### src/rtl/udp_rx_frame_unpack_pkg.sv
// Shared types and constants for the UDP receive frame unpacker.
package udp_rx_pkg;

  localparam logic [31:0] FRAME_HEAD_DEFAULT = 32'hF3ED7A93;
  localparam int unsigned FIFO_DEPTH_MIN     = 4;

  typedef enum logic {
    HUNT,
    PAYLOAD
  } state_e;

  // FIFO entry layout is {sof, eof, data}
  function automatic int unsigned entry_w(input int unsigned out_bytes);
    return 2 + 8 * out_bytes;
  endfunction

endpackage

### src/rtl/udp_rx_frame_unpack_if.sv
// Valid/ready word stream with start/end-of-frame markers.
interface udp_rx_frame_unpack_if #(
  parameter int unsigned OUT_BYTES = 2
) ();

  logic                   m_valid;
  logic                   m_ready;
  logic [8*OUT_BYTES-1:0] m_data;
  logic                   m_sof;
  logic                   m_eof;

  modport master (output m_valid, m_data, m_sof, m_eof, input m_ready);
  modport slave  (input m_valid, m_data, m_sof, m_eof, output m_ready);

endinterface

### src/rtl/udp_rx_frame_unpack_sync_fifo.sv
// Single-clock FIFO with show-ahead output; a push into a full FIFO is accepted only alongside a pop.
module udp_rx_sync_fifo #(
  parameter int unsigned WIDTH = 18,
  parameter int unsigned DEPTH = 16
) (
  input  logic             clk,
  input  logic             rst_n,
  input  logic             push_i,
  input  logic [WIDTH-1:0] din_i,
  input  logic             pop_i,
  output logic [WIDTH-1:0] dout_o,
  output logic             full_o,
  output logic             empty_o
);

  localparam int unsigned AW = $clog2(DEPTH);

  logic [WIDTH-1:0] mem_q [DEPTH];
  logic [AW-1:0]    wr_ptr_q, rd_ptr_q;
  logic [AW:0]      count_q;
  logic             do_push, do_pop;

  assign full_o  = (count_q == (AW+1)'(DEPTH));
  assign empty_o = (count_q == '0);
  assign do_pop  = pop_i && !empty_o;
  assign do_push = push_i && (!full_o || do_pop);
  assign dout_o  = empty_o ? '0 : mem_q[rd_ptr_q];

  always_ff @(posedge clk) begin
    if (!rst_n) begin
      wr_ptr_q <= '0;
      rd_ptr_q <= '0;
      count_q  <= '0;
    end else begin
      if (do_push) wr_ptr_q <= wr_ptr_q + AW'(1);
      if (do_pop)  rd_ptr_q <= rd_ptr_q + AW'(1);
      count_q <= count_q + (AW+1)'(do_push) - (AW+1)'(do_pop);
    end
  end

  always_ff @(posedge clk) begin
    if (do_push) mem_q[wr_ptr_q] <= din_i;
  end

endmodule

### src/rtl/udp_rx_frame_unpack.sv
// Hunts a frame head in the UDP payload stream, packs the frame MSB-first into words
// and delivers them with sof/eof markers through an output FIFO.
module udp_rx_frame_unpack
  import udp_rx_pkg::*;
#(
  parameter logic [31:0] FRAME_HEAD = FRAME_HEAD_DEFAULT,
  parameter int unsigned HEAD_BYTES = 4,
  parameter int unsigned OUT_BYTES  = 2,
  parameter int unsigned FIFO_DEPTH = 16,
  parameter int unsigned LEN_W      = 25
) (
  input  logic             app_rx_clk,
  input  logic             rstn,
  input  logic             app_rx_data_valid,
  input  logic [7:0]       app_rx_data,
  input  logic [LEN_W-1:0] app_rx_data_total,
  udp_rx_frame_unpack_if.master m,
  output logic             frame_err,
  output logic             overflow,
  output logic [15:0]      frame_cnt
);

  localparam int unsigned DW    = 8 * OUT_BYTES;
  localparam int unsigned HW    = 8 * HEAD_BYTES;
  localparam int unsigned EW    = entry_w(OUT_BYTES);
  localparam int unsigned IDX_W = (OUT_BYTES > 1) ? $clog2(OUT_BYTES) : 1;
  localparam logic [HW-1:0] HEAD = FRAME_HEAD[HW-1:0];

  if (FIFO_DEPTH < FIFO_DEPTH_MIN || (FIFO_DEPTH & (FIFO_DEPTH - 1)) != 0) begin : g_bad_depth
    $error("FIFO_DEPTH must be a power of two of at least 4");
  end

  state_e           state_q, state_d;
  logic [HW-1:0]    head_q, head_d, head_next;
  logic [LEN_W-1:0] len_q, len_d, cnt_q, cnt_d;
  logic [DW-1:0]    pack_q, pack_d, word;
  logic [IDX_W-1:0] idx_q, idx_d;
  logic             first_q, first_d;
  logic             push_q, push_d;
  logic [EW-1:0]    push_word_q, push_word_d;
  logic             frame_err_q, frame_err_d;
  logic             overflow_q, overflow_d;
  logic [15:0]      frame_cnt_q, frame_cnt_d;
  logic             last_byte;

  logic          fifo_full, fifo_empty, pop, drop;
  logic [EW-1:0] fifo_dout;

  // A simultaneous pop frees the slot, so only a push without a pop is dropped
  assign pop  = m.m_valid && m.m_ready;
  assign drop = push_q && fifo_full && !pop;

  always_comb begin
    state_d     = state_q;
    head_d      = head_q;
    len_d       = len_q;
    cnt_d       = cnt_q;
    pack_d      = pack_q;
    idx_d       = idx_q;
    first_d     = first_q;
    push_d      = 1'b0;
    push_word_d = push_word_q;
    frame_err_d = drop;
    overflow_d  = overflow_q | drop;
    frame_cnt_d = frame_cnt_q;
    head_next   = HW'({head_q, app_rx_data});
    last_byte   = (cnt_q + LEN_W'(1) == len_q);
    word        = pack_q;
    for (int unsigned b = 0; b < OUT_BYTES; b++) begin
      if (idx_q == IDX_W'(b)) word[DW-1-8*b -: 8] = app_rx_data;
    end

    case (state_q)
      HUNT: begin
        if (app_rx_data_valid) begin
          head_d = head_next;
          if (head_next == HEAD) begin
            head_d  = '0;
            len_d   = app_rx_data_total;
            cnt_d   = '0;
            pack_d  = '0;
            idx_d   = '0;
            first_d = 1'b1;
            if (app_rx_data_total == '0) frame_err_d = 1'b1;
            else                         state_d     = PAYLOAD;
          end
        end
      end
      PAYLOAD: begin
        if (app_rx_data_valid) begin
          cnt_d = cnt_q + LEN_W'(1);
          if (idx_q == IDX_W'(OUT_BYTES - 1) || last_byte) begin
            push_d      = 1'b1;
            push_word_d = {first_q, last_byte, word};
            pack_d      = '0;
            idx_d       = '0;
            first_d     = 1'b0;
          end else begin
            pack_d = word;
            idx_d  = idx_q + IDX_W'(1);
          end
          if (last_byte) begin
            state_d     = HUNT;
            head_d      = '0;
            frame_cnt_d = frame_cnt_q + 16'd1;
          end
        end
      end
    endcase
  end

  always_ff @(posedge app_rx_clk) begin
    if (!rstn) begin
      state_q     <= HUNT;
      head_q      <= '0;
      len_q       <= '0;
      cnt_q       <= '0;
      pack_q      <= '0;
      idx_q       <= '0;
      first_q     <= 1'b0;
      push_q      <= 1'b0;
      push_word_q <= '0;
      frame_err_q <= 1'b0;
      overflow_q  <= 1'b0;
      frame_cnt_q <= '0;
    end else begin
      state_q     <= state_d;
      head_q      <= head_d;
      len_q       <= len_d;
      cnt_q       <= cnt_d;
      pack_q      <= pack_d;
      idx_q       <= idx_d;
      first_q     <= first_d;
      push_q      <= push_d;
      push_word_q <= push_word_d;
      frame_err_q <= frame_err_d;
      overflow_q  <= overflow_d;
      frame_cnt_q <= frame_cnt_d;
    end
  end

  udp_rx_sync_fifo #(
    .WIDTH (EW),
    .DEPTH (FIFO_DEPTH)
  ) u_fifo (
    .clk     (app_rx_clk),
    .rst_n   (rstn),
    .push_i  (push_q),
    .din_i   (push_word_q),
    .pop_i   (pop),
    .dout_o  (fifo_dout),
    .full_o  (fifo_full),
    .empty_o (fifo_empty)
  );

  assign m.m_valid                     = !fifo_empty;
  assign {m.m_sof, m.m_eof, m.m_data}  = fifo_dout;
  assign frame_err                     = frame_err_q;
  assign overflow                      = overflow_q;
  assign frame_cnt                     = frame_cnt_q;

endmodule

### src/flat_wrapper.sv
// flat-port wrapper written by rule: the top's interface ports become plain ports
module udp_rx_frame_unpack_flat import udp_rx_pkg::*;
#(
  parameter logic [31:0] FRAME_HEAD = FRAME_HEAD_DEFAULT,
  parameter int unsigned HEAD_BYTES = 4,
  parameter int unsigned OUT_BYTES  = 2,
  parameter int unsigned FIFO_DEPTH = 16,
  parameter int unsigned LEN_W      = 25
)
  (app_rx_clk, rstn, app_rx_data_valid, app_rx_data, app_rx_data_total, frame_err, overflow, frame_cnt, m_m_valid, m_m_data, m_m_sof, m_m_eof, m_m_ready);
  udp_rx_frame_unpack_if #(.OUT_BYTES(OUT_BYTES)) m_i ();
  input  logic app_rx_clk;
  input  logic rstn;
  input  logic app_rx_data_valid;
  input  logic [7:0] app_rx_data;
  input  logic [LEN_W-1:0] app_rx_data_total;
  output logic frame_err;
  output logic overflow;
  output logic [15:0] frame_cnt;
  output wire logic [$bits(m_i.m_valid)-1:0] m_m_valid;
  output wire logic [$bits(m_i.m_data)-1:0] m_m_data;
  output wire logic [$bits(m_i.m_sof)-1:0] m_m_sof;
  output wire logic [$bits(m_i.m_eof)-1:0] m_m_eof;
  input wire logic [$bits(m_i.m_ready)-1:0] m_m_ready;
  assign m_m_valid = m_i.m_valid;
  assign m_m_data = m_i.m_data;
  assign m_m_sof = m_i.m_sof;
  assign m_m_eof = m_i.m_eof;
  assign m_i.m_ready = m_m_ready;
  udp_rx_frame_unpack #(.FRAME_HEAD(FRAME_HEAD), .HEAD_BYTES(HEAD_BYTES), .OUT_BYTES(OUT_BYTES), .FIFO_DEPTH(FIFO_DEPTH), .LEN_W(LEN_W)) u_core (.app_rx_clk(app_rx_clk), .rstn(rstn), .app_rx_data_valid(app_rx_data_valid), .app_rx_data(app_rx_data), .app_rx_data_total(app_rx_data_total), .m(m_i), .frame_err(frame_err), .overflow(overflow), .frame_cnt(frame_cnt));
endmodule
### config.mk
export PLATFORM = asap7
export DESIGN_NAME = udp_rx_frame_unpack_flat
export DESIGN_NICKNAME = d
export VERILOG_FILES = /design/src/rtl/udp_rx_frame_unpack_pkg.sv /design/src/rtl/udp_rx_frame_unpack_if.sv /design/src/rtl/udp_rx_frame_unpack_sync_fifo.sv /design/src/rtl/udp_rx_frame_unpack.sv /design/src/flat_wrapper.sv
export SDC_FILE = /design/constraint.sdc
export NUM_CORES = 1
export LEC_CHECK = 0
export ABC_AREA = 1
export BUFFER_PORTS_ARGS = -buffer_cell BUFx4_ASAP7_75t_R
export CORE_MARGIN = 1.2
export CORE_UTILIZATION = 62
export CORNER = TC
export DETAILED_ROUTE_END_ITERATION = 8
export PLACE_DENSITY = 0.82
export SLEW_MARGIN = 40
export SYNTH_ARGS = -nofsm -noshare
export SYNTH_HDL_FRONTEND = slang
export SYNTH_SLANG_ARGS = --single-unit
### constraint.sdc
# times in ps, capacitances in fF
create_clock -name app_rx_clk -period 480 [get_ports app_rx_clk]
set_input_delay 48 -clock app_rx_clk [delete_from_list [all_inputs] [get_ports app_rx_clk]]
set_output_delay 48 -clock app_rx_clk [all_outputs]
set_load 2 [all_outputs]
**After elaboration in Yosys (flattened, before gate mapping)**

Memories as Yosys holds them, arrays and structs flattened. A register that Yosys moved wholly into a read port is not among the register bits.
Index checks and enable logic that the tools add are counted.

- Register bits after elaboration: 143
- RAM bits: 288
- Input port bits: 37
- Output and inout bits: 37
- Logic and storage cells: 94
- Memories kept: 1

Memory list:

| memory | depth | bits a word | rd ports | clocked after memory_dff | write ports | RTL line | RTL |
|---|---|---|---|---|---|---|---|
| u_core.u_fifo.mem_q | 16 | 18 | 1 | 1 | 1 | udp_rx_frame_unpack_sync_fifo.sv:18 | `logic [WIDTH-1:0] mem_q [DEPTH];` |

- Add/subtract/negate cells: 7
- Eq/ne operators: 8
- Mux-type cells: 42
- Bitwise logic cells: 2
- Reductions and logical operators: 19

Operator list:

| kind | number |
|---|---|
| 24-bit 2-to-1 mux | 4 |
| 25-bit 2-to-1 mux | 3 |
| 16-bit 2-to-1 mux | 4 |
| 25-bit case mux with 2 select lines | 1 |
| 24-bit case mux with 2 select lines | 1 |
| 32-bit equality test (second input constant) | 1 |
| 16-bit case mux with 2 select lines | 1 |
| 25-bit by 1-bit adder with 25-bit output (second input constant) | 1 |
| 25-bit equality test | 1 |
| 25-bit zero test | 1 |
| 1-bit 2-to-1 mux | 20 |
| 18-bit 2-to-1 mux | 1 |
| 3-bit AND reduction | 6 |
| 16-bit by 1-bit adder with 16-bit output (second input constant) | 1 |
| 8-bit 2-to-1 mux | 2 |
| 4-bit by 1-bit adder with 4-bit output (second input constant) | 2 |
| 4-bit 2-to-1 mux | 2 |
| 2-bit != test (second input constant) | 4 |
| 1-bit case mux with 2 select lines | 3 |
| 5-bit by 1-bit adder with 5-bit output | 1 |
| 5-bit equality test (second input constant) | 1 |
| 1-bit logical AND | 5 |
| 5-bit zero test | 1 |
| 5-bit by 1-bit subtractor with 5-bit output | 1 |
| other kinds (7) | 10 |

**Logic depth before layout (Yosys ltp)**

Gate-level depths: netlist of the first run.

- Word-level depth: 9
- Depth in mapped cells: 18
- Gate-level depth less buffers: 16

**Modules after synthesis**

A second synthesis of the first run with hierarchy kept.

- Cells, all modules: 2532
- Area total of the unflattened synthesis: 324.405 µm²

By module, submodules not included:

| module | instances | cells each | area an instance (µm²) | sequential area each (µm²) |
|---|---|---|---|---|
| udp_rx_sync_fifo | 1 | 1561 | 206.161 | 88.938 |
| udp_rx_frame_unpack | 1 | 971 | 118.244 | 37.908 |

**Worst setup path after synthesis of the first run**

No wires, ideal clock.

- Path type: register -> register
- From: register u_core.cnt_q[8]
- To: register u_core.head_q[11]
- Setup time: 21.5 ps
- Arrival: 442.8 ps
- Required time: 458.5 ps
- Slack: 15.7 ps
- Stages on the path, launching flop included: 18
- Buffers on the path: 2
- Period minus slack after synthesis: 464.3 ps
- Path through: DFFHQNx1 -> NOR2x1 -> NAND2x1 -> NOR2x1 -> NAND2x1 -> INVx1 -> NOR2x1 -> XNOR2x2 -> NOR2x1 -> NAND2x1 -> NOR2x1 -> NAND2x1 -> OA21x2 -> BUFx3 -> NOR2x1 -> BUFx3 -> NAND2x1 -> AOI21x1

- Word-level cells in the longest chain between the ends: 4

RTL lines:

| element | RTL line | RTL |
|---|---|---|
| start, declared | udp_rx_frame_unpack.sv:35 | `logic [LEN_W-1:0] len_q, len_d, cnt_q, cnt_d;` |
| start signal, assigned | udp_rx_frame_unpack.sv:130 | `cnt_q <= cnt_d;` |
| 25-bit by 1-bit adder with 25-bit output | udp_rx_frame_unpack.sv:67 | `last_byte = (cnt_q + LEN_W'(1) == len_q);` |
| 25-bit equality test | udp_rx_frame_unpack.sv:67 |  |
| 2-bit != test (no source line) | - |  |
| 3-bit AND reduction (no source line) | - |  |
| end signal, assigned | udp_rx_frame_unpack.sv:115 | `head_q <= '0;` |
| end signal, assigned | udp_rx_frame_unpack.sv:128 | `head_q <= head_d;` |
| end, declared | udp_rx_frame_unpack.sv:34 | `logic [HW-1:0] head_q, head_d, head_next;` |

No other way between the ends.
A chain may end at the register's enable or synchronous reset.

==> reports/qor_table.md, run 1 <==
| Step | Result | Reported |
| --- | --- | --- |
| status | Status | finished with violations |
| status | Failing checks | negative setup slack |
| sta | Top achievable clock speed | 2.069 GHz |
| setup path | Setup slack on the worst flop-to-flop path | 13 ps |
| synthesis | Dominant cell by count in the synthesized netlist | AO21x1 |
| power | Power per standard cell area | 7304 nW/µm² |
| flow run | Max_cap viols | 0 |
| die | Top-level port count | 74 |
| place | DP HPWL | 3.964 mm |
| synthesis | Post-synth top area share | 40.08% |
| setup path | Number of cells on the critical path | 7 |
| finish | Number of standard cells in the final layout excluding fillers | 2692 |
| place | Placed Cells | 2601 |
| worst hold path | Terminating pin of the worst hold path | u_core.len_q[20] |
| finish | Post-layout util | 66.92% |
| power | Power after layout | 0.002466 W |
| die | Starting Density | 62.71% |
| clock network | Clock tree from TritonCTS | built |
| finish | Final nets | 2547 |
| power | Max IR drop VDD | 0.003968 V |
| place | Post-placement cell area | 321.8 µm² |
| grt | Aggregate global routing overflow | 0 |
| grt | Global-route wire length before repair | 9.949 mm |
| drt | Average wire per cell in the routed design | 2.347 µm |
| setup path | Kind of launch point of the worst setup path | flop |
| finish | Cell area after layout | 337.7 µm² |
| die | Placeable core region | 504.6 µm² |
| power | Fraction of power consumed by sequential logic | 44.6% |
| synthesis | Async SR Flop Fraction | 0% |
| sta | Final setup slack of the worst path | -3.285 ps |
| die | Chip Height | 24.99 µm |
| setup path | Highest net fanout along the worst path | 144 |
| sta | Final Max Tran Viols | 0 |
| setup path | Data arrival time of the worst path | 435 ps |
| power | Leakage power figure | 358.0 nW |
| clock network | Clock insertion delay at the later pin of the skew report | 99 ps |
| sta | Final setup violation count | 3 |
| setup path | Endpoint kind of the worst setup timing path | primary output |
| power | Fraction of power spent switching nets | 27.40% |
| setup path | Cell breakdown of the critical path | BUFx12f, AO21x1, AO21x1, AO21x1, AO21x1, AOI21x1, BUFx4 |
| synthesis | Most instantiated flip-flop cell in the synthesis netlist | DFFHQNx1 |
| synthesis | YS warnings | 1 |
| finish | Diode count | 0 |
| grt | Number of global-route vias before repair | 19760 |
| grt | Maximum number of pins on one net before global-route repair | 145 |
| clock network | CTS Root Cell | BUFx8 |
| synthesis | Post-synthesis instance area | 316.5 µm² |
| sta | Fin Clk Skew | 10.46 ps |
| die | Site row count | 83 |
| power | Share of power burned in combinational logic | 21.3% |
| power | Share of total power in the clock network | 34.1% |
| die | Floorplan die width | 24.99 µm |
| die | Die area | 624.6 µm² |
| sta | Final worst-path cycle share | 100.7% |
| synthesis | Fraction of the yosys area taken by sequential cells | 40.08% |
| power | Internal cell power | 0.001790 W |
| drt | Total via count after detailed routing | 21560 |
| drt | Wire length after detailed routing | 6.317 mm |
| synthesis | Unique cell type count in the Yosys netlist | 34 |
| setup path | Reg2reg start | u_core.cnt_q[7] |
| synthesis | Total of flip-flops plus latches after synthesis | 435 |
| finish | Layout Area Growth over Synthesis | 6.708% |
| worst hold path | Path category of the worst min-delay check | input port to flop |
| drt | # DRC | 0 |
| sta | Tightest hold margin | 6.828 ps |
| sta | Post-layout minimum cycle time | 483.3 ps |
| power | Sw Pwr | 0.0006757 W |
| setup path | Critical path's slowest cell | DFFHQNx3 |
| clock network | H-Tree Depth | 1 |
| grt | GRT Total Usage | 11.99% |
| sta | Number of hold violations in the final report | 0 |
| synthesis | Avg Inst Size Synth | 0.1272 µm² |
| clock network | Buffers from clock root to sink, at most | 3 |
| synthesis | Yosys top cell by area | DFFHQNx1 |
| sta | Slew @ Worst Pin | 194.6 ps |
| synthesis | Most frequent cells after synthesis | 452 x AO21x1, 435 x DFFHQNx1, 427 x NAND2x1 |
| clock network | Clock sink count | 435 |
| synthesis | Dominant cells by area after synthesis | DFFHQNx1 40%, AO21x1 12%, NAND2x1 12% |
| place | I/O Buffers | 73 |
| drt | Drt pass-1 iters | 6 |
| drt | Via/cell ratio | 8.009 |
| sta | Worst rel slew slack | 39.18% |
| clock network | CTS clk-pin slew, worst paths | 17 ps |
| setup path | Worst path max stage delay | 81 ps |
| setup path | Critical path's most frequent cell | AO21x1 |
| setup path | Worst-case reg-to-reg path depth | 14 |
| clock network | Number of buffers inserted during clock tree synthesis | 24 |
| setup path | Type of the worst setup path | flop to primary output |
| synthesis | Number of nets produced by synthesis | 2526 |
| finish | Fraction of layout cells with a size suffix above 1 | 25.61% |
| setup path | Kind of cell with the highest combined delay on the critical path | compound AO/OA/AOI/OAI gates |
| drt | Number of design-rule violations left by the first detailed-router iteration | 515 |
| drt | Final antenna-violating net count | 0 |
| synthesis | Mapped Cells | 2488 |
| worst hold path | Hold path startpoint | app_rx_data_total[20] |
| worst hold path | Worst Hold Depth | 3 |
| place | Final weighted congestion of routability-driven global placement | 0.5672 |
| setup path | Worst reg2reg endpoint | u_core.push_word_q[0] |
| setup path | Buffers and inverters on the worst path | 2 |
| setup path | Required time of the critical path | 432 ps |
[per-stage QoR]
stage / setup slack [ps] / setup TNS, ps
after global placement: 18.09 / 0
final: -3.285 / -5.930
after global routing: -3.050 / -9.323
after floorplan: 15.74 / 0
after CTS: 2.384 / 0
after detailed placement: 11.87 / 0
[cell families after synthesis]
family / Yosys count / synth area share, %
buffers and inverters: 328 / 6.219
xor gates and xnor gates: 39 / 1.981
adders and majority gates: 1 / 0.06450
AOI/OAI and AO/OA: 960 / 29.98
DFF: 435 / 40.08
and+or+nand+nor: 725 / 21.68
[power groups by stage]
stage / Sequential, W / Clock [W] / Combinational, W
2_1_floorplan: 0.00114 / 0 / 0.000384
3_3_place_gp: 0.00114 / 0 / 0.000512
3_5_place_dp: 0.00114 / 0 / 0.000519
4_1_cts: 0.00110 / 0.000844 / 0.000524
5_1_grt: 0.00110 / 0.000871 / 0.000549
6_report: 0.00110 / 0.000842 / 0.000524
[how the worst max path moves through the flow]
stage	to
finish	m_m_data[13]
global route	u_core.push_word_q[14]
CTS	m_m_data[5]
detailed placement	u_core.push_word_q[17]
global placement	u_core.push_word_q[17]
floorplan	u_core.head_q[11]
[area by class of cell]
| cell class | count | area (µm²) |
|---|---|---|
| clock inverter | 8 | 1.239 |
| timing repair buffer | 174 | 17.96 |
| fill | 2422 | 166.9 |
| tap | 166 | 4.841 |
| sequential | 435 | 126.9 |
| clock buffer | 35 | 10.05 |
| inverter | 149 | 6.648 |
| multi-input combinational | 1725 | 170.1 |
[repair_timing]
| action | 4_1_cts | 5_1_grt |
|---|---|---|
| resized for setup | 0 | 11 |
| setup endpoints to repair | 0 | 41 |
| hold endpoints to repair | 37 | 0 |
| hold buffers | 37 | 0 |
| setup buffers | 0 | 6 |
[worst register-to-register path, stage delays in order (launching register included)]
cell	delay, ps
DFFHQNx1	71
NOR2x1	32
NAND2x1	32
NOR2x1	31
NAND2x2	28
NOR2x1	24
NOR2x1	21
XOR2x2	32
NAND2x1	17
NOR2x1	16
NAND2x1	18
OAI21x1	26
BUFx6f	46
AO21x1	45
AOI21x1	13
[registers in the layout, indices dropped and copies added, names as in the netlist, 4 cells and up, named ones only]
name and cells:
u_core.cnt_q 25, u_core.pack_q 16, u_core.head_q 24, u_core.u_fifo.count_q 5, u_core.u_fifo.mem_q 288, u_core.push_word_q 18
u_core.u_fifo.wr_ptr_q 4, u_core.len_q 25, u_core.u_fifo.rd_ptr_q 4, u_core.frame_cnt 16
[routing by layer]
metal	vias up	GRT usage, %	wire length (µm)
M1	8359	-	-
M2	11830	28.37	2324
M3	1260	25.75	3217
M4	108	2.354	661
M5	2	1.466	111
M6	0	0	1
M7	-	0	0
[cell usage in the layout (no fill, tap or decap), types with 6 or more instances in the layout]
cell type and instances:
BUFx2 38, BUFx4 73, NAND3x1 52, OA211x2 27
AND4x1 7, AND2x2 46, XOR2x2 34, BUFx16f 24
BUFx6f 15, INVx1 145, AO21x1 452, NOR2x1 123
AND3x1 37, NOR2x2 6, AOI21x1 95, AO22x1 10
OAI21x1 59, BUFx4f 7, DFFHQNx1 432, NAND2x1 426
OA21x2 297, AO32x1 13, BUFx3 39
Power figures use the tool's default switching activity.
==> run 2: changes to the inputs <==
- CORE_UTILIZATION: 62 -> 65
- PLACE_DENSITY: 0.82 -> 0.85
- clock period: 480 -> 615 ps (I/O delays scaled with it)
==> run 2 against run 1 <==
- the flow now finishes without violations
- clock skew shrank 0.21 ps
- wire length shrank 4.1%
- sequential share of layout area grew 0.95 points
- clock-buffer cell count shrank 3
- cell count shrank 2.6%
- global-route usage grew 0.059 points
- die area shrank 4.2%
- critical path depth grew 8
- non-clock buffer count shrank 62
==> reports/qor_table.md, run 2 (synthesis results as in run 1) <==
| Step | Result | Reported | Delta |
| --- | --- | --- | --- |
| finish | Largest reg by FF count | u_core.u_fifo.mem_q |  |
| clock network | Post-CTS sizing | 0 | unchanged |
| setup path | Reg2reg start | u_core.cnt_q[0] |  |
| clock network | Clock insertion delay at the later pin of the skew report | 95 ps | -4 ps |
| clock network | Post-CTS setup buffer count | 0 | unchanged |
| grt | Aggregate global routing overflow | 0 | unchanged |
| power | Leakage power figure | 344.5 nW | -3.8% |
| sta | Worst rel slew slack | 43.93% | +4.7 points |
| place | I/O Buffers | 73 | unchanged |
| setup path | Type of the worst setup path | flop to flop |  |
| clock network | Quantity of hold-fixing buffers added after cts | 0 | -100% |
| drt | Number of design-rule violations left by the first detailed-router iteration | 411 | -20% |
| sta | Tightest hold margin | 5.236 ps | -1.592 ps |
| power | Fraction of power consumed by sequential logic | 46.5% | +1.9 points |
| clock network | Clock tree from TritonCTS | built |  |
| drt | Via/cell ratio | 8.024 | +0.19% |
| sta | Final Max Tran Viols | 0 | unchanged |
| sta | Unrepaired setup endpoints after global routing | no |  |
| power | Power after layout | 0.001849 W | -25% |
| sta | Final worst-path cycle share | 88.91% |  |
| sta | Number of hold violations in the final report | 0 | unchanged |
| worst hold path | Hold path startpoint | app_rx_data_total[9] |  |
| drt | Average wire per cell in the routed design | 2.312 µm | -1.5% |
| sta | Final setup violation count | 0 | -3 |
| clock network | CTS Root Cell | BUFx8 |  |
| finish | Diode count | 0 | unchanged |
| setup path | Kind of launch point of the worst setup path | flop |  |
| die | Starting Density | 65.84% | +3.1 points |
| clock network | Clock sink count | 435 | unchanged |
| drt | Routed length on M2 | 2.198 mm | -5.4% |
| worst hold path | Path category of the worst min-delay check | input port to flop |  |
| setup path | Required time of the critical path | 699 ps | +267 ps |
| drt | # DRC | 0 | unchanged |
| finish | Most frequent cells in the layout | 452 x AO21x1, 433 x DFFHQNx1, 427 x NAND2x1, 297 x OA21x2, 145 x INVx1 |  |
| die | Floorplan die width | 24.47 µm | -2.1% |
| drt | Routed length on M4 | 637 µm | -3.6% |
| finish | Registers with the highest flip-flop counts | u_core.u_fifo.mem_q: 288 flops, u_core.cnt_q: 25 flops, u_core.len_q: 25 flops |  |
| die | Die area | 598.5 µm² | -4.2% |
| setup path | Highest net fanout along the worst path | 15 | -90% |
| power | Max IR drop VDD | 0.005040 V | +27% |
| clock network | H-Tree Depth | 1 | unchanged |
| drt | Sum of M3 wire segment lengths after detailed routing | 3.113 mm | -3.2% |
| finish | Most common library cell in the layout ignoring fill and taps | AO21x1 |  |
| power | Share of total power in the clock network | 31.9% | -2.2 points |
| sta | Top achievable clock speed | 1.829 GHz |  |
| finish | Cell area after layout | 329.3 µm² | -2.5% |
| setup path | Start point of the critical path | u_core.cnt_q[0] |  |
| place | DP HPWL | 3.893 mm | -1.8% |
| setup path | Data arrival time of the worst path | 630 ps | +195 ps |
| place | Final weighted congestion of routability-driven global placement | 0.5924 | +4.4% |
| power | Internal cell power | 0.001343 W | -25% |
| finish | Max reg flops | 288 | unchanged |
| flow run | Max_cap viols | 0 | unchanged |
| sta | Slew @ Worst Pin | 179.4 ps | -15.20 ps |
| power | Sw Pwr | 0.0005058 W | -25% |
| drt | Wire length after detailed routing | 6.060 mm | -4.1% |
| grt | Maximum number of pins on one net before global-route repair | 94 | -35% |
| sta | Sum Neg Setup Slack | 0 ps | +5.930 ps |
| place | Post-placement cell area | 320.0 µm² | -0.55% |
| drt | Drt pass-1 iters | 5 | -1 |
| grt | Global-route wire length before repair | 9.604 mm | -3.5% |
| sta | Post-layout minimum cycle time | 546.8 ps |  |
| die | Chip Height | 24.47 µm | -2.1% |
| die | Placeable core region | 480.7 µm² | -4.7% |
| status | Status | finished, final reports clean |  |
| power | Fraction of power spent switching nets | 27.35% | -0.048 points |
| sta | Fin Clk Skew | 10.25 ps | -0.2117 ps |
| setup path | Endpoint kind of the worst setup timing path | flop |  |
| power | Power per standard cell area | 5615 nW/µm² | -23% |
| drt | Total via count after detailed routing | 21030 | -2.5% |
| clock network | Buffers from clock root to sink, at most | 3 | unchanged |
| finish | Fraction of layout cells with a size suffix above 1 | 23.46% | -2.1 points |
| power | Share of power burned in combinational logic | 21.7% | +0.4 points |
| clock network | CTS clk-pin slew, worst paths | 18 ps | +2 ps |
| die | Top-level port count | 74 | unchanged |
| finish | Final nets | 2484 | -2.5% |
| drt | Final antenna-violating net count | 0 | unchanged |
| die | Site row count | 81 | -2.4% |
| finish | Layout Area Growth over Synthesis | 4.064% |  |
| grt | GRT Total Usage | 12.05% | +0.059 points |
| finish | Post-layout util | 68.52% | +1.6 points |
| clock network | Number of buffers inserted during clock tree synthesis | 23 | -4.2% |
| grt | Number of global-route vias before repair | 19230 | -2.7% |
-- run 2: worst paths after layout --
path | slack [ps] | end | cells past startpoint
worst min-delay path | 5 | u_core.len_q[9] | 2
worst max register to register | 68 | u_core.pack_q[2] | 15
worst max-delay path | 68 | u_core.pack_q[2] | 15
worst min register to register | 55 | u_core.first_q | 1
-- run 2: worst max-delay path: stages (launching register included) --
cell	delay, ps
DFFHQNx1	83
NOR2x2	34
NAND2x2	42
NOR2x2	25
NAND2x1	27
INVx1	15
NOR2x1	20
XNOR2x2	42
NOR2x1	14
NAND2x1	11
NOR2x1	12
NAND2x1	12
OAI21x1	74
NOR2x2	29
OAI21x1	59
NOR2x1	25
-- run 2: layer usage --
layer,GRT usage (%),up-vias,share of wire (%)
M1,-,8230,-
M7,0,-,0
M3,26.16,1221,51
M2,28.25,11470,36
M6,0,0,0.017
M5,1.459,2,1.8
M4,2.274,105,11
-- run 2: layout make-up --
class,count,area [µm²]
well taps,162,4.724
flip-flops and latches,435,126.9
multi-input cells,1725,169.9
clock inverters,6,0.5103
repair buffers,112,11.85
inverters,149,6.605
fillers,2404,151.3
clock buffers,32,8.806
-- run 2: power by group through the flow --
stage,clock [W],combinational [W],sequential (W)
5_1_grt,0.000614,0.000419,0.000857
3_3_place_gp,0,0.000396,0.000888
3_5_place_dp,0,0.000403,0.000888
6_report,0.000590,0.000400,0.000859
4_1_cts,0.000591,0.000404,0.000861
2_1_floorplan,0,0.000300,0.000886
-- run 2: metrics by stage --
| stage | worst slack [ps] | instances |
|---|---|---|
| 5_1_grt | 46.33 | 2621 |
| 3_5_place_dp | 80.85 | 2583 |
| 6_report | 68.19 | 2621 |
| 3_3_place_gp | 96.39 | 2580 |
| 4_1_cts | 73.96 | 2621 |
| 2_1_floorplan | 150.7 | 2488 |
==> run 3: changes to the inputs <==
- CORE_UTILIZATION: 65 -> 56
- PLACE_DENSITY: 0.85 -> 0.78
- RECOVER_POWER: unset -> 25
- clock period: 615 -> 470 ps (I/O delays scaled with it)
==> run 3 against run 2 <==
- total power grew 32%
- sequential share of layout area shrank 0.81 points
- critical path depth shrank 1
- clock skew grew 1.1 ps
- clock-buffer cell count grew 7
- global-route usage shrank 1.2 points
- final area grew 2.1%
- combinational power grew 32%
- flip-flop and latch count is the same
- largest cell class unchanged
==> reports/qor_table.md, run 3 (synthesis results as in run 1) <==
| Step | Result | Reported | Delta |
| --- | --- | --- | --- |
| finish | Largest reg by FF count | u_core.u_fifo.mem_q |  |
| setup path | Endpoint kind of the worst setup timing path | flop |  |
| power | Power per standard cell area | 7281 nW/µm² | +30% |
| clock network | Buffers from clock root to sink, at most | 3 | unchanged |
| setup path | Critical path's slowest cell | DFFHQNx1 |  |
| power | Share of total power in the clock network | 32.4% | +0.5 points |
| finish | Fraction of layout cells with a size suffix above 1 | 25.66% | +2.2 points |
| grt | GR M4 Demand/Resource | 1.642% | -0.63 points |
| finish | Diode count | 0 | unchanged |
| setup path | Type of the worst setup path | flop to flop |  |
| worst hold path | Path category of the worst min-delay check | input port to flop |  |
| sta | Slew @ Worst Pin | 199.1 ps | +19.71 ps |
| drt | Final antenna-violating net count | 0 | unchanged |
| place | DP HPWL | 3.997 mm | +2.7% |
| grt | GRT Total Usage | 10.86% | -1.2 points |
| finish | Most frequent cells in the layout | 452 x AO21x1, 432 x DFFHQNx1, 426 x NAND2x1, 297 x OA21x2, 145 x INVx1 |  |
| sta | Final Max Tran Viols | 0 | unchanged |
| drt | # DRC | 0 | unchanged |
| die | Site row count | 87 | +7.4% |
| drt | Wire length after detailed routing | 6.262 mm | +3.3% |
| power | Internal cell power | 0.001781 W | +33% |
| setup path | Cell breakdown of the critical path | NOR2x1, NAND2x1, NOR3x2, BUFx3, AOI21x1, NOR2x1, XOR2x2, NAND2x1, NOR2x1, NAND2x1, OA21x2, BUFx4f, OAI21x1, AOI21x1 |  |
| setup path | Required time of the critical path | 542 ps | -156 ps |
| setup path | Buffers and inverters on the worst path | 2 | +1 |
| die | Starting Density | 56.83% | -9.0 points |
| finish | Max reg flops | 288 | unchanged |
| setup path | Kind of launch point of the worst setup path | flop |  |
| drt | Routed length on M2 | 2.476 mm | +13% |
| drt | Routed length on M4 | 605 µm | -5.0% |
| flow run | Max_cap viols | 0 | unchanged |
| sta | Worst rel slew slack | 37.77% | -6.2 points |
| die | Die area | 685.0 µm² | +14% |
| finish | Final nets | 2550 | +2.7% |
| grt | Number of global-route vias before repair | 19560 | +1.7% |
| setup path | Data arrival time of the worst path | 538 ps | -92 ps |
| status | Status | finished, final reports clean |  |
| grt | Global-route wire length before repair | 9.945 mm | +3.6% |
| drt | Average wire per cell in the routed design | 2.317 µm | +0.20% |
| clock network | Clock insertion delay at the later pin of the skew report | 98 ps | +3 ps |
| clock network | Clock tree from TritonCTS | built |  |
| power | Leakage power figure | 355.6 nW | +3.2% |
| finish | Most common library cell in the layout ignoring fill and taps | AO21x1 |  |
| power | Fraction of power spent switching nets | 27.25% | -0.097 points |
| drt | Drt pass-1 iters | 4 | -1 |
| die | Floorplan die width | 26.17 µm | +7.0% |
| power | Max IR drop VDD | 0.003424 V | -32% |
| sta | Fin Clk Skew | 11.31 ps | +1.061 ps |
| clock network | CTS Root Cell | BUFx8 |  |
| sta | Final worst-path cycle share | 99.18% | +10 points |
| drt | Total via count after detailed routing | 21550 | +2.5% |
| setup path | Worst path max stage delay | 69 ps | -14 ps |
| sta | Unrepaired setup endpoints after global routing | yes |  |
| sta | Number of hold violations in the final report | 0 | unchanged |
| drt | Number of design-rule violations left by the first detailed-router iteration | 410 | -0.24% |
| grt | GR Layer Usage M2 | 27.16% | -1.1 points |
| sta | Tightest hold margin | 6.184 ps | +0.9478 ps |
| drt | Sum of M3 wire segment lengths after detailed routing | 3.091 mm | -0.71% |
| place | I/O Buffers | 73 | unchanged |
| grt | Aggregate global routing overflow | 0 | unchanged |
| clock network | Clock sink count | 435 | unchanged |
| power | Power after layout | 0.002449 W | +32% |
| setup path | Highest net fanout along the worst path | 24 | +9 |
| die | Top-level port count | 74 | unchanged |
| die | Placeable core region | 556.9 µm² | +16% |
| sta | Post-layout minimum cycle time | 466.2 ps | -80.66 ps |
| finish | Layout Area Growth over Synthesis | 6.298% |  |
| grt | M3 Use GR | 22.44% | -3.7 points |
| clock network | Number of buffers inserted during clock tree synthesis | 24 | +4.3% |
| power | Sw Pwr | 0.0006674 W | +32% |
| setup path | Kind of cell with the highest combined delay on the critical path | simple AND/OR/NAND/NOR gates |  |
| clock network | H-Tree Depth | 1 | unchanged |
| sta | Final setup violation count | 0 | unchanged |
| grt | Maximum number of pins on one net before global-route repair | 145 | +54% |
| power | Fraction of power consumed by sequential logic | 46.0% | -0.5 points |
| drt | Via/cell ratio | 7.973 | -0.64% |
| power | Share of power burned in combinational logic | 21.6% | about the same |
| finish | Registers with the highest flip-flop counts | u_core.u_fifo.mem_q: 288 flops, u_core.cnt_q: 25 flops, u_core.len_q: 25 flops |  |
| clock network | CTS clk-pin slew, worst paths | 19 ps | about the same |
| sta | Top achievable clock speed | 2.145 GHz | +17% |
| grt | GRT busiest layer | M2 |  |
| die | Chip Height | 26.17 µm | +7.0% |
| finish | Count of filler cells inserted in the layout | 2670 | +11% |
| place | Final weighted congestion of routability-driven global placement | 0.5941 | +0.29% |
## run 3: stage by stage
stage,area (µm²),instances,util [%],setup WS [ps],setup TNS (ps)
2_1_floorplan,316.5,2488,-,5.742,0
3_3_place_gp,322.0,2612,57.83,15.00,0
3_5_place_dp,322.6,2614,57.94,5.169,0
4_1_cts,335.2,2692,60.19,1.910,0
5_1_grt,336.4,2703,60.41,-3.718,-12.10
6_report,336.4,2703,60.41,3.845,0
## run 3: metal layers
layer | vias up | part of all wire, %
M1 | 8364 | -
M2 | 11910 | 40
M3 | 1194 | 49
M4 | 87 | 9.7
M5 | 0 | 1.4
M6 | 0 | 0
M7 | - | 0
## run 3: worst reg2reg max path, stage delays in order, from the launching register on
cell and delay (ps):
DFFHQNx1 69, NOR2x1 32, NAND2x1 37, NOR3x2 36
BUFx3 30, AOI21x1 13, NOR2x1 18, XOR2x2 33
NAND2x1 16, NOR2x1 16, NAND2x1 22, OA21x2 33
BUFx4f 42, OAI21x1 30, AOI21x1 15
## run 3: cell type report
class	count	area [µm²]	area share, %
inverter	149	6.867	2.041
timing repair buffer	177	17.79	5.288
clock inverter	4	0.3353	0.09968
tap	174	5.074	1.508
multi-input combinational	1725	170.0	50.54
clock buffer	39	9.433	2.804
sequential	435	126.9	37.72
## run 3: timing repair
| item | CTS | global route |
|---|---|---|
| endpoints found under the setup margin | 45 | 82 |
| hold buffers | 34 | 0 |
| hold endpoints to repair | 39 | 0 |
| gates resized for setup | 6 | 13 |
| pin swaps | 1 | 4 |
| setup buffers | 1 | 11 |
## run 3: power by group through the flow
stage | logic [W] | registers (W) | clock network [W]
after floorplan | 0.000392 | 0.00116 | 0
after global placement | 0.000515 | 0.00116 | 0
after detailed placement | 0.000521 | 0.00116 | 0
after CTS | 0.000529 | 0.00113 | 0.000798
after global routing | 0.000555 | 0.00112 | 0.000828
final | 0.000529 | 0.00113 | 0.000794
## run 3: path summary, 6_finish.rpt
kind,startpoint,endpoint,slack [ps],cells past startpoint
min,app_rx_data_total[2],u_core.len_q[2],6,3
max,u_core.cnt_q[8],u_core.head_q[17],4,14
max reg2reg,u_core.cnt_q[8],u_core.head_q[17],4,14
min reg2reg,u_core.first_q,u_core.first_q,56,1
